[src/rtl/seq_arith_pkg.sv]
// Shared definitions for the sequential arithmetic blocks (seq_bin2bcd, seq_divider).
package seq_arith_pkg;

    localparam int DEF_WIDTH  = 8;
    localparam int DEF_DIGITS = 3;

    typedef enum logic [1:0] {
        IDLE  = 2'd0,
        SHIFT = 2'd1,
        DONE  = 2'd2
    } seq_state_t;

endpackage

[src/rtl/bcd_digit_adj.sv]
// Double-dabble correction for one BCD digit: values of 5 or more get +3 before the shift.
module bcd_digit_adj (
    input  logic [3:0] digit_in,
    output logic [3:0] digit_out
);

    assign digit_out = (digit_in >= 4'd5) ? digit_in + 4'd3 : digit_in;

endmodule

[src/rtl/seq_bin2bcd.sv]
// Sequential double-dabble binary-to-BCD converter, one iteration per clock,
// with a one-deep request buffer so a start arriving mid-conversion is not lost.
module seq_bin2bcd
    import seq_arith_pkg::*;
#(
    parameter int WIDTH  = DEF_WIDTH,
    parameter int DIGITS = DEF_DIGITS
) (
    input  logic             clk,
    input  logic             rst,
    input  logic             conv_start,
    input  logic [WIDTH-1:0] bin_in,
    output logic             conv_busy,
    output logic             conv_ready,
    output logic [3:0]       bcd_hundreds,
    output logic [3:0]       bcd_tens,
    output logic [3:0]       bcd_ones,
    output logic             overrun
);

    localparam int DW = 4 * DIGITS;
    localparam int SW = DW + WIDTH;

    seq_state_t       state, state_next;
    logic [3:0]       cnt;
    logic [SW-1:0]    shreg;
    logic [SW-1:0]    shreg_next;
    logic [DW-1:0]    dig_adj;
    logic [DW-1:0]    bcd_q;
    logic             pend_valid;
    logic [WIDTH-1:0] pend_data;
    logic             last_iter;
    logic             unused_carry;

    for (genvar d = 0; d < DIGITS; d++) begin : g_adj
        bcd_digit_adj u_adj (
            .digit_in  (shreg[WIDTH + 4*d +: 4]),
            .digit_out (dig_adj[4*d +: 4])
        );
    end

    // The corrected top digit never carries out for in-range inputs, so its MSB is dropped.
    assign unused_carry = dig_adj[DW-1];
    assign shreg_next   = {dig_adj[DW-2:0], shreg[WIDTH-1:0], 1'b0};
    assign last_iter    = (cnt == 4'(WIDTH - 1));

    always_comb begin
        state_next = state;
        case (state)
            IDLE:    if (conv_start) state_next = SHIFT;
            SHIFT:   if (last_iter) state_next = DONE;
            DONE:    state_next = (conv_start || pend_valid) ? SHIFT : IDLE;
            default: state_next = IDLE;
        endcase
    end

    always_ff @(posedge clk or posedge rst) begin
        if (rst) begin
            state      <= IDLE;
            cnt        <= 4'd0;
            shreg      <= '0;
            pend_valid <= 1'b0;
            pend_data  <= '0;
            bcd_q      <= '0;
            overrun    <= 1'b0;
        end else begin
            state   <= state_next;
            overrun <= 1'b0;
            case (state)
                IDLE: begin
                    if (conv_start) begin
                        shreg <= {{DW{1'b0}}, bin_in};
                        cnt   <= 4'd0;
                    end
                end
                SHIFT: begin
                    shreg <= shreg_next;
                    cnt   <= cnt + 4'd1;
                    if (last_iter)
                        bcd_q <= shreg_next[SW-1 -: DW];
                    if (conv_start) begin
                        if (!pend_valid) begin
                            pend_valid <= 1'b1;
                            pend_data  <= bin_in;
                        end else begin
                            overrun <= 1'b1;
                        end
                    end
                end
                DONE: begin
                    // A fresh start wins; buffered data waits for the next DONE.
                    if (conv_start) begin
                        shreg <= {{DW{1'b0}}, bin_in};
                        cnt   <= 4'd0;
                    end else if (pend_valid) begin
                        shreg      <= {{DW{1'b0}}, pend_data};
                        cnt        <= 4'd0;
                        pend_valid <= 1'b0;
                    end
                end
                default: ;
            endcase
        end
    end

    assign conv_ready   = (state == DONE);
    assign conv_busy    = (state != IDLE) | pend_valid;
    assign bcd_ones     = bcd_q[3:0];
    assign bcd_tens     = bcd_q[7:4];
    assign bcd_hundreds = bcd_q[11:8];

endmodule

[config.mk]
export PLATFORM = asap7
export DESIGN_NAME = seq_bin2bcd
export DESIGN_NICKNAME = d
export VERILOG_FILES = /design/src/rtl/seq_arith_pkg.sv /design/src/rtl/bcd_digit_adj.sv /design/src/rtl/seq_bin2bcd.sv
export SDC_FILE = /design/constraint.sdc
export NUM_CORES = 1
export LEC_CHECK = 0
export BUFFER_PORTS_ARGS = -buffer_cell BUFx2_ASAP7_75t_R
export CAP_MARGIN = 0
export CORE_MARGIN = 1
export CORE_UTILIZATION = 45
export CORNER = WC
export CTS_CLUSTER_DIAMETER = 20
export DETAILED_ROUTE_END_ITERATION = 10
export PLACE_DENSITY_LB_ADDON = 0.15
export SYNTH_ARGS = -nofsm -noshare
export SYNTH_HDL_FRONTEND = slang
export SYNTH_SLANG_ARGS = --single-unit
[constraint.sdc]
# times in ps, capacitances in fF
create_clock -name clk -period 390 [get_ports clk]
set_clock_uncertainty 10 [all_clocks]
set_input_delay 39 -clock clk [delete_from_list [all_inputs] [get_ports clk]]
set_output_delay 39 -clock clk [all_outputs]
set_load 10 [all_outputs]
Yosys cells after proc, flatten, opt, wreduce, memory -nomap -nowiden
Cells that the tools add are included.

operators by class
  add/subtract/negate cells = 4
  $lt $le $gt $ge = 3
  equal/unequal tests = 8
  muxes and demuxes = 21
  bitwise logic cells = 2
  reductions and logical operators = 10

operators with widths
  kind                 number
  $mux 20              3
  $pmux 20 s3          1
  $mux 4               5
  $ge 4x3->1 const B   3
  $pmux 4 s3           1
  $reduce_and 3->1     3
  $add 4x2->4 const B  2
  $ne 2x2->1 const B   4
  $mux 1               6
  $pmux 2 s3           1
  $add 4x1->4 const B  1
  $eq 4x3->1 const B   1
  $mux 2               2
  $reduce_and 2->1     2
  $reduce_bool 2->1    2
  $add 3x2->3 const B  1
  $mux 3               1
  $ne 3x2->1 const B   1
  $reduce_bool 3->1    1
  $eq 2x1->1 const B   1
  $eq 2x2->1 const B   1
  $logic_not 2->1      1
  $pmux 1 s2           1
  $logic_or 1x1->1     1
  2 further kinds      2

word-level totals
  register bits = 48
  logic and storage cells = 55

Logic depth before layout (Yosys ltp)
Gate-level depths: netlist of the first run.

  word-level depth = 3
  gate-level depth with buffers = 7
  depth with buffers taken out = 5

Cells and area by module
From an unflattened synthesis of the first run, not the netlist that was laid out.

second synthesis, totals
  cells, all modules = 293
  area, all modules = 39.687 um^2

by module, submodules not included
  module         instances  cells each  area each (um^2)  seq. area each (um^2)
  seq_bin2bcd    1          254         35.838            18.196
  bcd_digit_adj  3          13          1.283             0.000

Least setup slack after synthesis of the first run
OpenSTA, ideal clock, no wires.

  kind = reg2reg
  from = reg state[0]
  to = reg shreg[1]
  setup time = 34.8 ps
  arrival time = 355.1 ps
  slack = -10.0 ps
  stages on the path, launching flop included = 6
  buffers on the path = 1
  period minus slack after synthesis = 400.0 ps
  cells stage by stage = DFFASRHQNx1 INVx1 AND2x2 NOR2x1 BUFx2 OA31x2

on the way
  longest elaborated chain between the ends = 3

ends and longest elaborated chain
  element                                                    RTL line           text
  from (decl)                                                seq_bin2bcd.sv:24  seq_state_t state, state_next;
  from (signal assigned)                                     seq_bin2bcd.sv:67  state <= state_next;
  $eq 2x2->1, or another cell as far along                   seq_bin2bcd.sv:69  case (state)
  $ne 3x2->1 (no source line), or another cell as far along  n/a
  $reduce_and 3->1 (no source line)                          n/a
  to (signal assigned)                                       seq_bin2bcd.sv:72  shreg <= {{DW{1'b0}}, bin_in};
  to (signal assigned)                                       seq_bin2bcd.sv:77  shreg <= shreg_next;
  to (signal assigned)                                       seq_bin2bcd.sv:93  shreg <= {{DW{1'b0}}, bin_in};
  to (decl)                                                  seq_bin2bcd.sv:26  logic [SW-1:0] shreg;

Parallel ways exist; a longest one is shown, timed or not.
A chain may end at the register's enable or synchronous reset.

Final worst setup path of the first run
  from = reg state[1]
  to = reg shreg[3]

Same word-level chain as after synthesis.

==> results.tsv, run 1 <==
stage	metric	value	unit
placement	IO Port Bufs	25	
sta	fin crit period	383	ps
floorplanning	starting density of the core	0.461	
global_routing	vias in the first global route	2598	
global_routing	largest net degree at the start of global routing	29	
clocking	clk buf depth	2	
final_layout	# diodes	0	
hold_path	Hold Crit Class	in -> async	
clocking	clock sink count	48	
route	DRT antenna net count	0	
yosys	Synth cell types	28	
floorplanning	Core Rows	34	
route	drt via density	6.07	
setup_path	CP Launch Type	register	
final_layout	post-route cell area	49.1	sq um
floorplanning	Die X	11.3	um
yosys	Syn Area/Cell	0.143	sq um
final_layout	area delta synth->final	24.8	%
placement	DP Area	45.6	sq um
pwr	Pwr Total	0.695	mW
placement	Placer Congestion	0.527	
yosys	#FFs+latches synth	48	
floorplanning	IO Pins	26	
setup_path	CP Max Fanout	16	
sta	Tightest Pin Transition	148	ps
sta	max-slew violation count	0	
floorplanning	core box area	85.3	sq um
pwr	pwr/cell area	14200	mW/mm^2
yosys	Gate Count Post-Synth	275	
route	DR WL/cell	1.59	um
final_layout	layout net count	397	
route	Initial DRT Pass Iterations	3	
final_layout	Cell Count, Final, Fillers Out	455	
yosys	Syn. warnings	1	
flow_run	max cap viols	0	
placement	Inst Count DP	418	
floorplanning	Die Area	129	sq um
clocking	CTS tree	done	
sta	Worst Slack Setup Final	7.06	ps
pwr	Worst IR Drop VDD	0.00449	V
setup_path	cell count of the worst reg-to-reg path	7	
route	drt initial violations	40	
clocking	Root Buffer	BUFx2	
global_routing	GRT overflow	0	
global_routing	Total GRT Usage	0.0731	
setup_path	crit path capture type	register	
sta	crit share post-route	0.982	
sta	final hold violations	0	
final_layout	Util after Layout	0.576	
clocking	Num CTS Buffers	5	
clocking	worst skew pair latency	86	ps
yosys	Cell Area, Synth	39.3	sq um
sta	Fmax achieved	2610	MHz
floorplanning	Die Y	11.3	um
global_routing	first-pass GRT wire length	1190	um
yosys	Async SR Flop Fraction	1.00	
sta	RSZ-0062 raised after global routing	yes	
yosys	sequential area share after synthesis	0.463	
final_layout	fill cell count	485	
setup_path	Worst Path Required	438	ps
yosys	ys flop type	DFFASRHQNx1	
status	status	complete, no violations	
route	vias	2764	
sta	Finish-stage setup viols	0	
sta	slew margin rel.	0.536	
final_layout	share of layout cells above drive strength 1	0.416	
placement	Final HPWL DP	522	um
setup_path	critical path type	reg -> reg	
clocking	H-tree depth	2	
placement	dpl ws	1.86	ps
setup_path	Worst Path Arrival	431	ps
clocking	clock transition at the registers of the reported paths	72	ps
pwr	LEAKAGE	488	nW
route	final WL	725	um
route	DR DRC count	0	
==> registers in the layout, summed over array words and instances (netlist names) <==
signal and cells:
pend_valid 1, cnt 4, overrun 1, state 2, pend_data 8, shreg 20, bcd_q 12
==> Yosys cell counts (5+ instances only) <==
library cell / number / share of area
DFFASRHQNx1: 48 / 0.46
INVx1: 34 / 0.038
NAND2x1: 27 / 0.060
OA21x2: 26 / 0.067
AND2x2: 21 / 0.047
AO21x1: 19 / 0.042
BUFx2: 15 / 0.028
OR3x1: 14 / 0.031
OA211x2: 11 / 0.033
NOR2x1: 10 / 0.022
OAI22x1: 8 / 0.030
OA31x2: 7 / 0.039
AOI21x1: 6 / 0.018
AND3x1: 5 / 0.011
==> repair_timing <==
action / 4_1_cts / 5_1_grt
setup buffers: 6 / 4
endpoints found under the hold margin: 31 / 0
hold buffers: 20 / 0
endpoints found under the setup margin: 8 / 13
pin swaps: 0 / 1
resized for setup: 16 / 4
cloned: 0 / 0
==> where the power goes <==
group	total [mW]	switching, mW	internal, mW	leakage [nW]
Clock	0.0570	0.0375	0.0194	10.8
Combinational	0.405	0.214	0.191	361
Sequential	0.233	0.0414	0.192	116
==> per-stage QoR <==
step / TNS [ps] / hold WS [ps]
after detailed placement: 0 / 73.5
after global routing: -11.1 / 14.5
final: 0 / 14.4
after global placement: 0 / 72.9
after floorplan: -21.6 / 30.7
after CTS: 0 / 16.0
==> per-layer routing <==
metal / wire, um / part of all wire / GRT usage / vias to the layer above
M1: - / - / - / 1093
M2: 285 / 0.39 / 0.159 / 1560
M3: 379 / 0.52 / 0.160 / 94
M4: 47 / 0.065 / 0.0199 / 17
M5: 12 / 0.017 / 0.0153 / 0
M6: 0 / 0 / 0 / 0
M7: 0 / 0 / 0 / -
==> area by class of cell <==
| class | instances | area, sq um | share of cell area |
|---|---|---|---|
| clock buffers | 6 | 0.539 | 0.0110 |
| clock inverters | 2 | 0.175 | 0.00357 |
| inverters | 35 | 1.60 | 0.0327 |
| multi-input cells | 172 | 18.1 | 0.369 |
| flip-flops and latches | 48 | 18.2 | 0.371 |
| well taps | 68 | 1.98 | 0.0404 |
| tie cells | 48 | 2.10 | 0.0428 |
| repair buffers | 76 | 6.39 | 0.130 |
==> final timing paths <==
path | startpoint | end | slack [ps]
max | state[1] | shreg[3] | 7
min | rst | bcd_q[10] | 14
max reg2reg | state[1] | shreg[3] | 7
min reg2reg | bcd_q[1] | bcd_q[1] | 70
max in group asynchronous | rst | pend_data[2] | 228
min in group clk | bin_in[7] | pend_data[7] | 20
==> cells in the final DEF (no fill, tap or decap), types with 3 or more instances in the layout <==
cell and instances:
BUFx2 67, DFFASRHQNx1 48, OR3x1 14, NAND2x1 26, OA21x2 26, BUFx6f 8
AO21x1 19, OA211x2 11, BUFx3 5, OA31x2 7, NOR2x1 9, AND2x2 20
AOI21x1 6, AND3x1 5, XNOR2x2 3, OAI21x1 3, INVx2 3, TIEHIx1 48
INVx1 31, OAI22x1 8
==> critical path: stages, from the launching register on <==
cell         delay, ps
DFFASRHQNx1        114
BUFx6f              40
BUFx3               27
NOR2x1              17
BUFx6f              38
NAND2x1             21
OA211x2             45
OA31x2              39
==> kinds of logic after synthesis <==
group           count (synthesis)  synth area share
xor+xnor                        3            0.0122
buf+inv                        54            0.0805
flops                          48             0.463
compound gates                 84             0.251
other cells                     1           0.00111
simple gates                   85             0.192
Note: power is estimated with default switching activity, not from simulation.
==> inputs of run 2 (changes only) <==
--- a/config.mk
+++ b/config.mk
@@ -10,6 +10,7 @@
 export CORE_MARGIN = 1
 export CORE_UTILIZATION = 45
 export CORNER = WC
+export CTS_BUF_LIST = BUFx16f_ASAP7_75t_R
 export CTS_CLUSTER_DIAMETER = 20
 export DETAILED_ROUTE_END_ITERATION = 10
 export PLACE_DENSITY_LB_ADDON = 0.15
==> run 2 against run 1 <==
Final cell count decreased by 6.4%. Sequential power about the same. Power increased by 7.2%. First-iteration DRC count increased by 18%. Critical endpoint is now shreg[4]. Worst setup slack improved by 3.0 ps. Combinational power decreased by 3%. Worst hold slack got worse by 5.1 ps.
==> results.tsv, run 2 (same netlist as run 1, synthesis figures left out) <==
stage	metric	value	unit	change
placement	Placer Congestion	0.527		unchanged
sta	max-slew violation count	0		unchanged
floorplanning	Die Area	129	sq um	unchanged
final_layout	area delta synth->final	21.1	%	
setup_path	reg2reg setup slack	10	ps	+3 ps
final_layout	Largest regs	shreg x20, bcd_q x12, pend_data x8		
clocking	clk buf depth	2		unchanged
clocking	# Post-CTS Setup Buffers	0		-6
sta	slew margin rel.	0.538		+0.00163
sta	crit share post-route	0.974		-0.00779
route	DRT antenna net count	0		unchanged
setup_path	RR Endpoint	shreg[4]		
setup_path	CP Launch Type	register		
hold_path	Hold Crit Class	in -> async		
sta	Fmax achieved	2630	MHz	+0.80%
clocking	clock sink count	48		unchanged
pwr	LEAKAGE	462	nW	-5.4%
setup_path	crit path capture type	register		
sta	RSZ-0062 raised after global routing	yes		
final_layout	number of flip-flops in the largest register	20		unchanged
placement	DP Area	45.6	sq um	unchanged
sta	Finish-stage setup viols	0		unchanged
route	Initial DRT Pass Iterations	3		unchanged
status	status	complete, no violations		
placement	Inst Count DP	418		unchanged
clocking	Post-CTS Hold Fix Bufs	0		-100%
route	vias	2646		-4.3%
sta	final hold violations	0		unchanged
floorplanning	core box area	85.3	sq um	unchanged
pwr	pwr/cell area	15600	mW/mm^2	+10%
clocking	Num CTS Buffers	5		unchanged
sta	setup TNS	0	ps	unchanged
final_layout	Most flops, register	shreg		
clocking	H-tree depth	2		unchanged
setup_path	Worst Path Required	404	ps	-34 ps
route	drt via density	6.21		+2.2%
floorplanning	Die X	11.3	um	unchanged
clocking	clock transition at the registers of the reported paths	17	ps	-55 ps
final_layout	fill cell count	475		-2.1%
floorplanning	IO Pins	26		unchanged
global_routing	vias in the first global route	2524		-2.8%
route	DR DRC count	0		unchanged
clocking	CTS tree	done		
sta	worst hold margin	9.37	ps	-5.06 ps
placement	IO Port Bufs	25		unchanged
route	M2 wire length	273	um	-4.2%
floorplanning	Die Y	11.3	um	unchanged
final_layout	Cell Count, Final, Fillers Out	426		-6.4%
flow_run	max cap viols	0		unchanged
setup_path	Worst Path Arrival	394	ps	-37 ps
final_layout	most frequent cells in the layout	48 x DFFASRHQNx1, 48 x TIEHIx1, 37 x BUFx2, 31 x INVx1, 27 x NAND2x1		
floorplanning	Core Rows	34		unchanged
route	routed wl M4	47	um	unchanged
sta	Tightest Pin Transition	148	ps	-0.521 ps
setup_path	Reg-to-Reg Start	state[1]		
final_layout	share of layout cells above drive strength 1	0.366		-0.0501
route	drt initial violations	47		+18%
setup_path	CP Max Fanout	14		-2
global_routing	Total GRT Usage	0.0707		-0.00244
final_layout	post-route cell area	47.6	sq um	-3.0%
clocking	Root Buffer	BUFx16f		
pwr	Pwr Total	0.745	mW	+7.2%
pwr	Worst IR Drop VDD	0.00444	V	-1.1%
route	final WL	699	um	-3.6%
final_layout	layout net count	368		-7.3%
placement	dpl ws	1.86	ps	unchanged
global_routing	first-pass GRT wire length	1150	um	-3.4%
clocking	worst skew pair latency	56	ps	-30 ps
route	DR WL M3	365	um	-3.7%
global_routing	largest net degree at the start of global routing	29		unchanged
final_layout	# diodes	0		unchanged
setup_path	critical path type	reg -> reg		
final_layout	Util after Layout	0.558		-0.0171
global_routing	GRT overflow	0		unchanged
floorplanning	starting density of the core	0.461		unchanged
route	DR WL/cell	1.64	um	+3.0%
placement	Final HPWL DP	522	um	unchanged
sta	Worst Slack Setup Final	10.1	ps	+3.04 ps
setup_path	cell count of the worst reg-to-reg path	6		-1
sta	fin crit period	380	ps	-3.04 ps
[run 2: changes by cell type in the layout (fill, tap and decap cells not counted), sizes merged]
cell | previous run | this run
BUF | 82 | 52
INV | 37 | 38
[run 2: what timing repair did]
action	in CTS	in global routing
setup endpoints to repair	1	9
pin swaps	0	1
resized for setup	2	5
endpoints found under the hold margin	0	0
[run 2: cell type report]
type / instances / area [sq um] / share of cell area
Clock buffer: 5 / 1.60 / 0.0337
Clock inverter: 3 / 0.233 / 0.00490
Multi-Input combinational cell: 172 / 18.0 / 0.378
Tap cell: 68 / 1.98 / 0.0416
Timing Repair Buffer: 47 / 3.92 / 0.0824
Inverter: 35 / 1.60 / 0.0337
Sequential cell: 48 / 18.2 / 0.382
Tie cell: 48 / 2.10 / 0.0441
[run 2: report_power, final]
group	switching (mW)	internal, mW
registers	0.0423	0.194
clock network	0.0444	0.0718
logic	0.210	0.182
[run 2: per-layer routing]
metal | vias to the layer above | part of all wire | track usage
M1 | 1035 | - | -
M2 | 1492 | 0.39 | 0.156
M3 | 105 | 0.52 | 0.152
M4 | 14 | 0.067 | 0.0196
M5 | 0 | 0.019 | 0.0157
M6 | 0 | 0 | 0
M7 | - | 0 | 0
[run 2: worst max-delay path: stages (launching register included)]
cell         delay (ps)
DFFASRHQNx1         109
BUFx6f               49
NOR2x1               17
OA21x2               51
BUFx3                43
OR3x1                28
OA31x2               39
[run 2: how the worst max path moves through the flow]
| stage | startpoint | slack [ps] | endpoint |
|---|---|---|---|
| final | state[1] | 10 | shreg[4] |
| after global routing | state[1] | -3 | shreg[17] |
| after CTS | state[1] | 0.8 | shreg[4] |
| after detailed placement | state[1] | 2 | shreg[2] |
| after global placement | state[1] | 8 | shreg[4] |
| after floorplan | cnt[0] | -3 | bcd_q[0] |
==> inputs of run 3 (changes only) <==
--- a/config.mk
+++ b/config.mk
@@ -16,4 +16,6 @@
 export PLACE_DENSITY_LB_ADDON = 0.15
 export SYNTH_ARGS = -nofsm -noshare
 export SYNTH_HDL_FRONTEND = slang
+export SYNTH_HIERARCHICAL = 1
+export SYNTH_MINIMUM_KEEP_SIZE = 0
 export SYNTH_SLANG_ARGS = --single-unit
==> constraint.sdc (replaced) <==
# times in ps, capacitances in fF
create_clock -name clk -period 310 [get_ports clk]
set_clock_uncertainty 10 [all_clocks]
set_input_delay 31 -clock clk [delete_from_list [all_inputs] [get_ports clk]]
set_output_delay 31 -clock clk [all_outputs]
set_load 10 [all_outputs]
==> run 3 against run 2 <==
The flow now finishes with violations (negative setup slack). Register-to-register slack lost 58 ps. Clock power grew 28%. Routed wire length grew 6.0%. Sequential share of layout area shrank 2.4 points. Clock-buffer cell count is the same. Maximum frequency grew 6.0%. Worst hold slack lost 6.4 ps. Worst setup slack lost 58 ps. Critical path depth shrank 1. Critical path type unchanged. Critical endpoint is now pend_data[2].
==> results.tsv, run 3 <==
stage	metric	value	unit	change
setup_path	Levels on crit path	5		-1
setup_path	crit path capture type	register		
final_layout	layout net count	405		+10%
hold_path	Hold Startpoint	bin_in[6]		
floorplanning	Core Rows	34		unchanged
sta	setup TNS	-1764	ps	-1764 ps
final_layout	Cell Count, Final, Fillers Out	463		+8.7%
final_layout	most frequent cells in the layout	52 x BUFx2, 48 x DFFASRHQNx1, 48 x TIEHIx1, 40 x INVx1, 35 x OA21x2		
global_routing	Total GRT Usage	0.0734		+0.00276
clocking	H-tree depth	2		unchanged
floorplanning	Die X	11.4	um	+0.12%
sta	fin crit period	358	ps	-21.6 ps
clocking	clk buf depth	2		unchanged
setup_path	kind of cell adding the most delay to the critical path	flip-flops		
hold_path	Hold Path Stages	2		
final_layout	share of layout cells above drive strength 1	0.453		+0.0872
sta	max-slew violation count	0		unchanged
setup_path	Critical Path Max Stage Delay	101	ps	-8 ps
final_layout	fill cell count	481		+1.3%
route	DR WL/cell	1.60	um	-2.5%
route	DRT antenna net count	0		unchanged
placement	Final HPWL DP	488	um	-6.5%
status	failing checks	negative setup slack		
placement	Inst Count DP	442		+5.7%
floorplanning	starting density of the core	0.463		+0.00137
sta	crit share post-route	1.16		+0.182
clocking	Num CTS Buffers	5		unchanged
final_layout	Most flops, register	shreg		
hold_path	Hold Crit Class	in -> reg		
setup_path	cell count of the worst reg-to-reg path	5		-1
clocking	worst skew pair latency	57	ps	about the same
route	DR DRC count	0		unchanged
hold_path	hold path endpoint	pend_data[6]		
sta	final hold violations	0		unchanged
clocking	Root Buffer	BUFx16f		
route	drt via density	6.26		+0.74%
setup_path	CP max-delay cell	DFFASRHQNx1		
sta	Worst Slack Setup Final	-48.3	ps	-58.4 ps
setup_path	RR Endpoint	pend_data[2]		
pwr	LEAKAGE	560	nW	+21%
setup_path	reg2reg setup slack	-48	ps	-58 ps
final_layout	Util after Layout	0.596		+0.0380
global_routing	first-pass GRT wire length	1220	um	+5.4%
route	vias	2897		+9.5%
sta	Fmax achieved	2790	MHz	+6.0%
setup_path	WP buf/inv	2		unchanged
setup_path	CP Launch Type	register		
setup_path	CP Launch Point	state[0]		
final_layout	post-route cell area	50.9	sq um	+6.8%
pwr	pwr/cell area	19500	mW/mm^2	+25%
yosys	Cell Area, Synth	39.4	sq um	+0.30%
yosys	Gate Count Post-Synth	291		+5.8%
sta	RSZ-0062 raised after global routing	yes		
setup_path	Worst Path Arrival	373	ps	-20 ps
final_layout	area delta synth->final	28.9	%	
floorplanning	IO Pins	26		unchanged
clocking	clock sink count	48		unchanged
placement	DP Area	47.0	sq um	+3.2%
floorplanning	core box area	85.3	sq um	unchanged
global_routing	largest net degree at the start of global routing	49		+69%
sta	slew margin rel.	0.479		-0.0584
final_layout	number of flip-flops in the largest register	20		unchanged
yosys	Syn Area/Cell	0.136	sq um	-5.2%
global_routing	vias in the first global route	2724		+7.9%
sta	Tightest Pin Transition	167	ps	+18.7 ps
sta	Finish-stage setup viols	47		+47
yosys	Syn. warnings	35		+34
floorplanning	Die Y	11.4	um	+0.12%
setup_path	Most common cell on crit path	BUFx6f		
setup_path	crit path cell chain	BUFx6f -> OR4x1 -> BUFx6f -> NAND2x1 -> OA21x2		
setup_path	Reg-to-Reg Start	state[0]		
floorplanning	Die Area	129	sq um	+0.25%
setup_path	Worst Path Required	325	ps	-79 ps
setup_path	CP Max Fanout	7		-7
route	Initial DRT Pass Iterations	3		unchanged
placement	IO Port Bufs	25		unchanged
final_layout	# diodes	0		unchanged
final_layout	Largest regs	shreg x20, bcd_q x12, pend_data x8		
clocking	CTS tree	done		
flow_run	max cap viols	0		unchanged
route	drt initial violations	146		+210%
placement	Placer Congestion	0.521		-1.2%
clocking	clock transition at the registers of the reported paths	18	ps	about the same
final_layout	commonest non-fill, non-tap cell in the layout	BUFx2		
pwr	Worst IR Drop VDD	0.00480	V	+8.3%
global_routing	GRT overflow	0		unchanged
status	status	complete, but fails checks		
setup_path	critical path type	reg -> reg		
route	final WL	741	um	+6.0%
run 3: worst max-delay path by stage:
stage	end
final	pend_data[2]
after CTS	bcd_q[1]
after global placement	shreg[0]
after floorplan	bcd_q[0]
after detailed placement	shreg[0]
after global routing	pend_data[2]
run 3: metal layers:
| layer | vias to the layer above | track usage | wire length [um] |
|---|---|---|---|
| M1 | 1121 | - | - |
| M7 | - | 0 | 0 |
| M6 | 0 | 0 | 0 |
| M5 | 0 | 0.0169 | 13 |
| M2 | 1642 | 0.167 | 290 |
| M4 | 14 | 0.0208 | 57 |
| M3 | 120 | 0.152 | 380 |
run 3: timing repair:
action,CTS,global route
hold buffers,1,0
endpoints found under the setup margin,48,49
resized for setup,25,6
pin swaps,9,14
cloned,2,2
endpoints found under the hold margin,1,0
setup buffers,6,2
run 3: area by class of cell:
cell class                      instances  area, sq um  share of cell area
Inverter                               49         2.30              0.0453
Timing Repair Buffer                   78         7.26               0.143
Sequential cell                        48         18.2               0.358
Clock inverter                          3        0.219             0.00430
Tie cell                               48         2.10              0.0413
Tap cell                               68         1.98              0.0390
Multi-Input combinational cell        164         17.2               0.338
Clock buffer                            5         1.60              0.0315
run 3: metrics by stage:
stage	setup WS [ps]	hold slack [ps]	power, mW
floorplan	-60.9	35.8	0.746
global placement	-44.6	58.6	0.816
detailed placement	-50.8	59.0	0.821
CTS	-41.8	2.61	0.985
global route	-55.2	1.92	1.03
finish	-48.3	2.99	0.992
run 3: worst register-to-register path, stage by stage (launching register included):
cell and delay, ps:
DFFASRHQNx1 101, BUFx6f 41, OR4x1 77, BUFx6f 43, NAND2x1 21, OA21x2 35
run 3: report_power, final:
part	switching [mW]	leakage [nW]	internal (mW)
logic	0.290	404	0.274
clock network	0.0573	38.5	0.0902
registers	0.0309	118	0.249
total	0.378	560	0.613
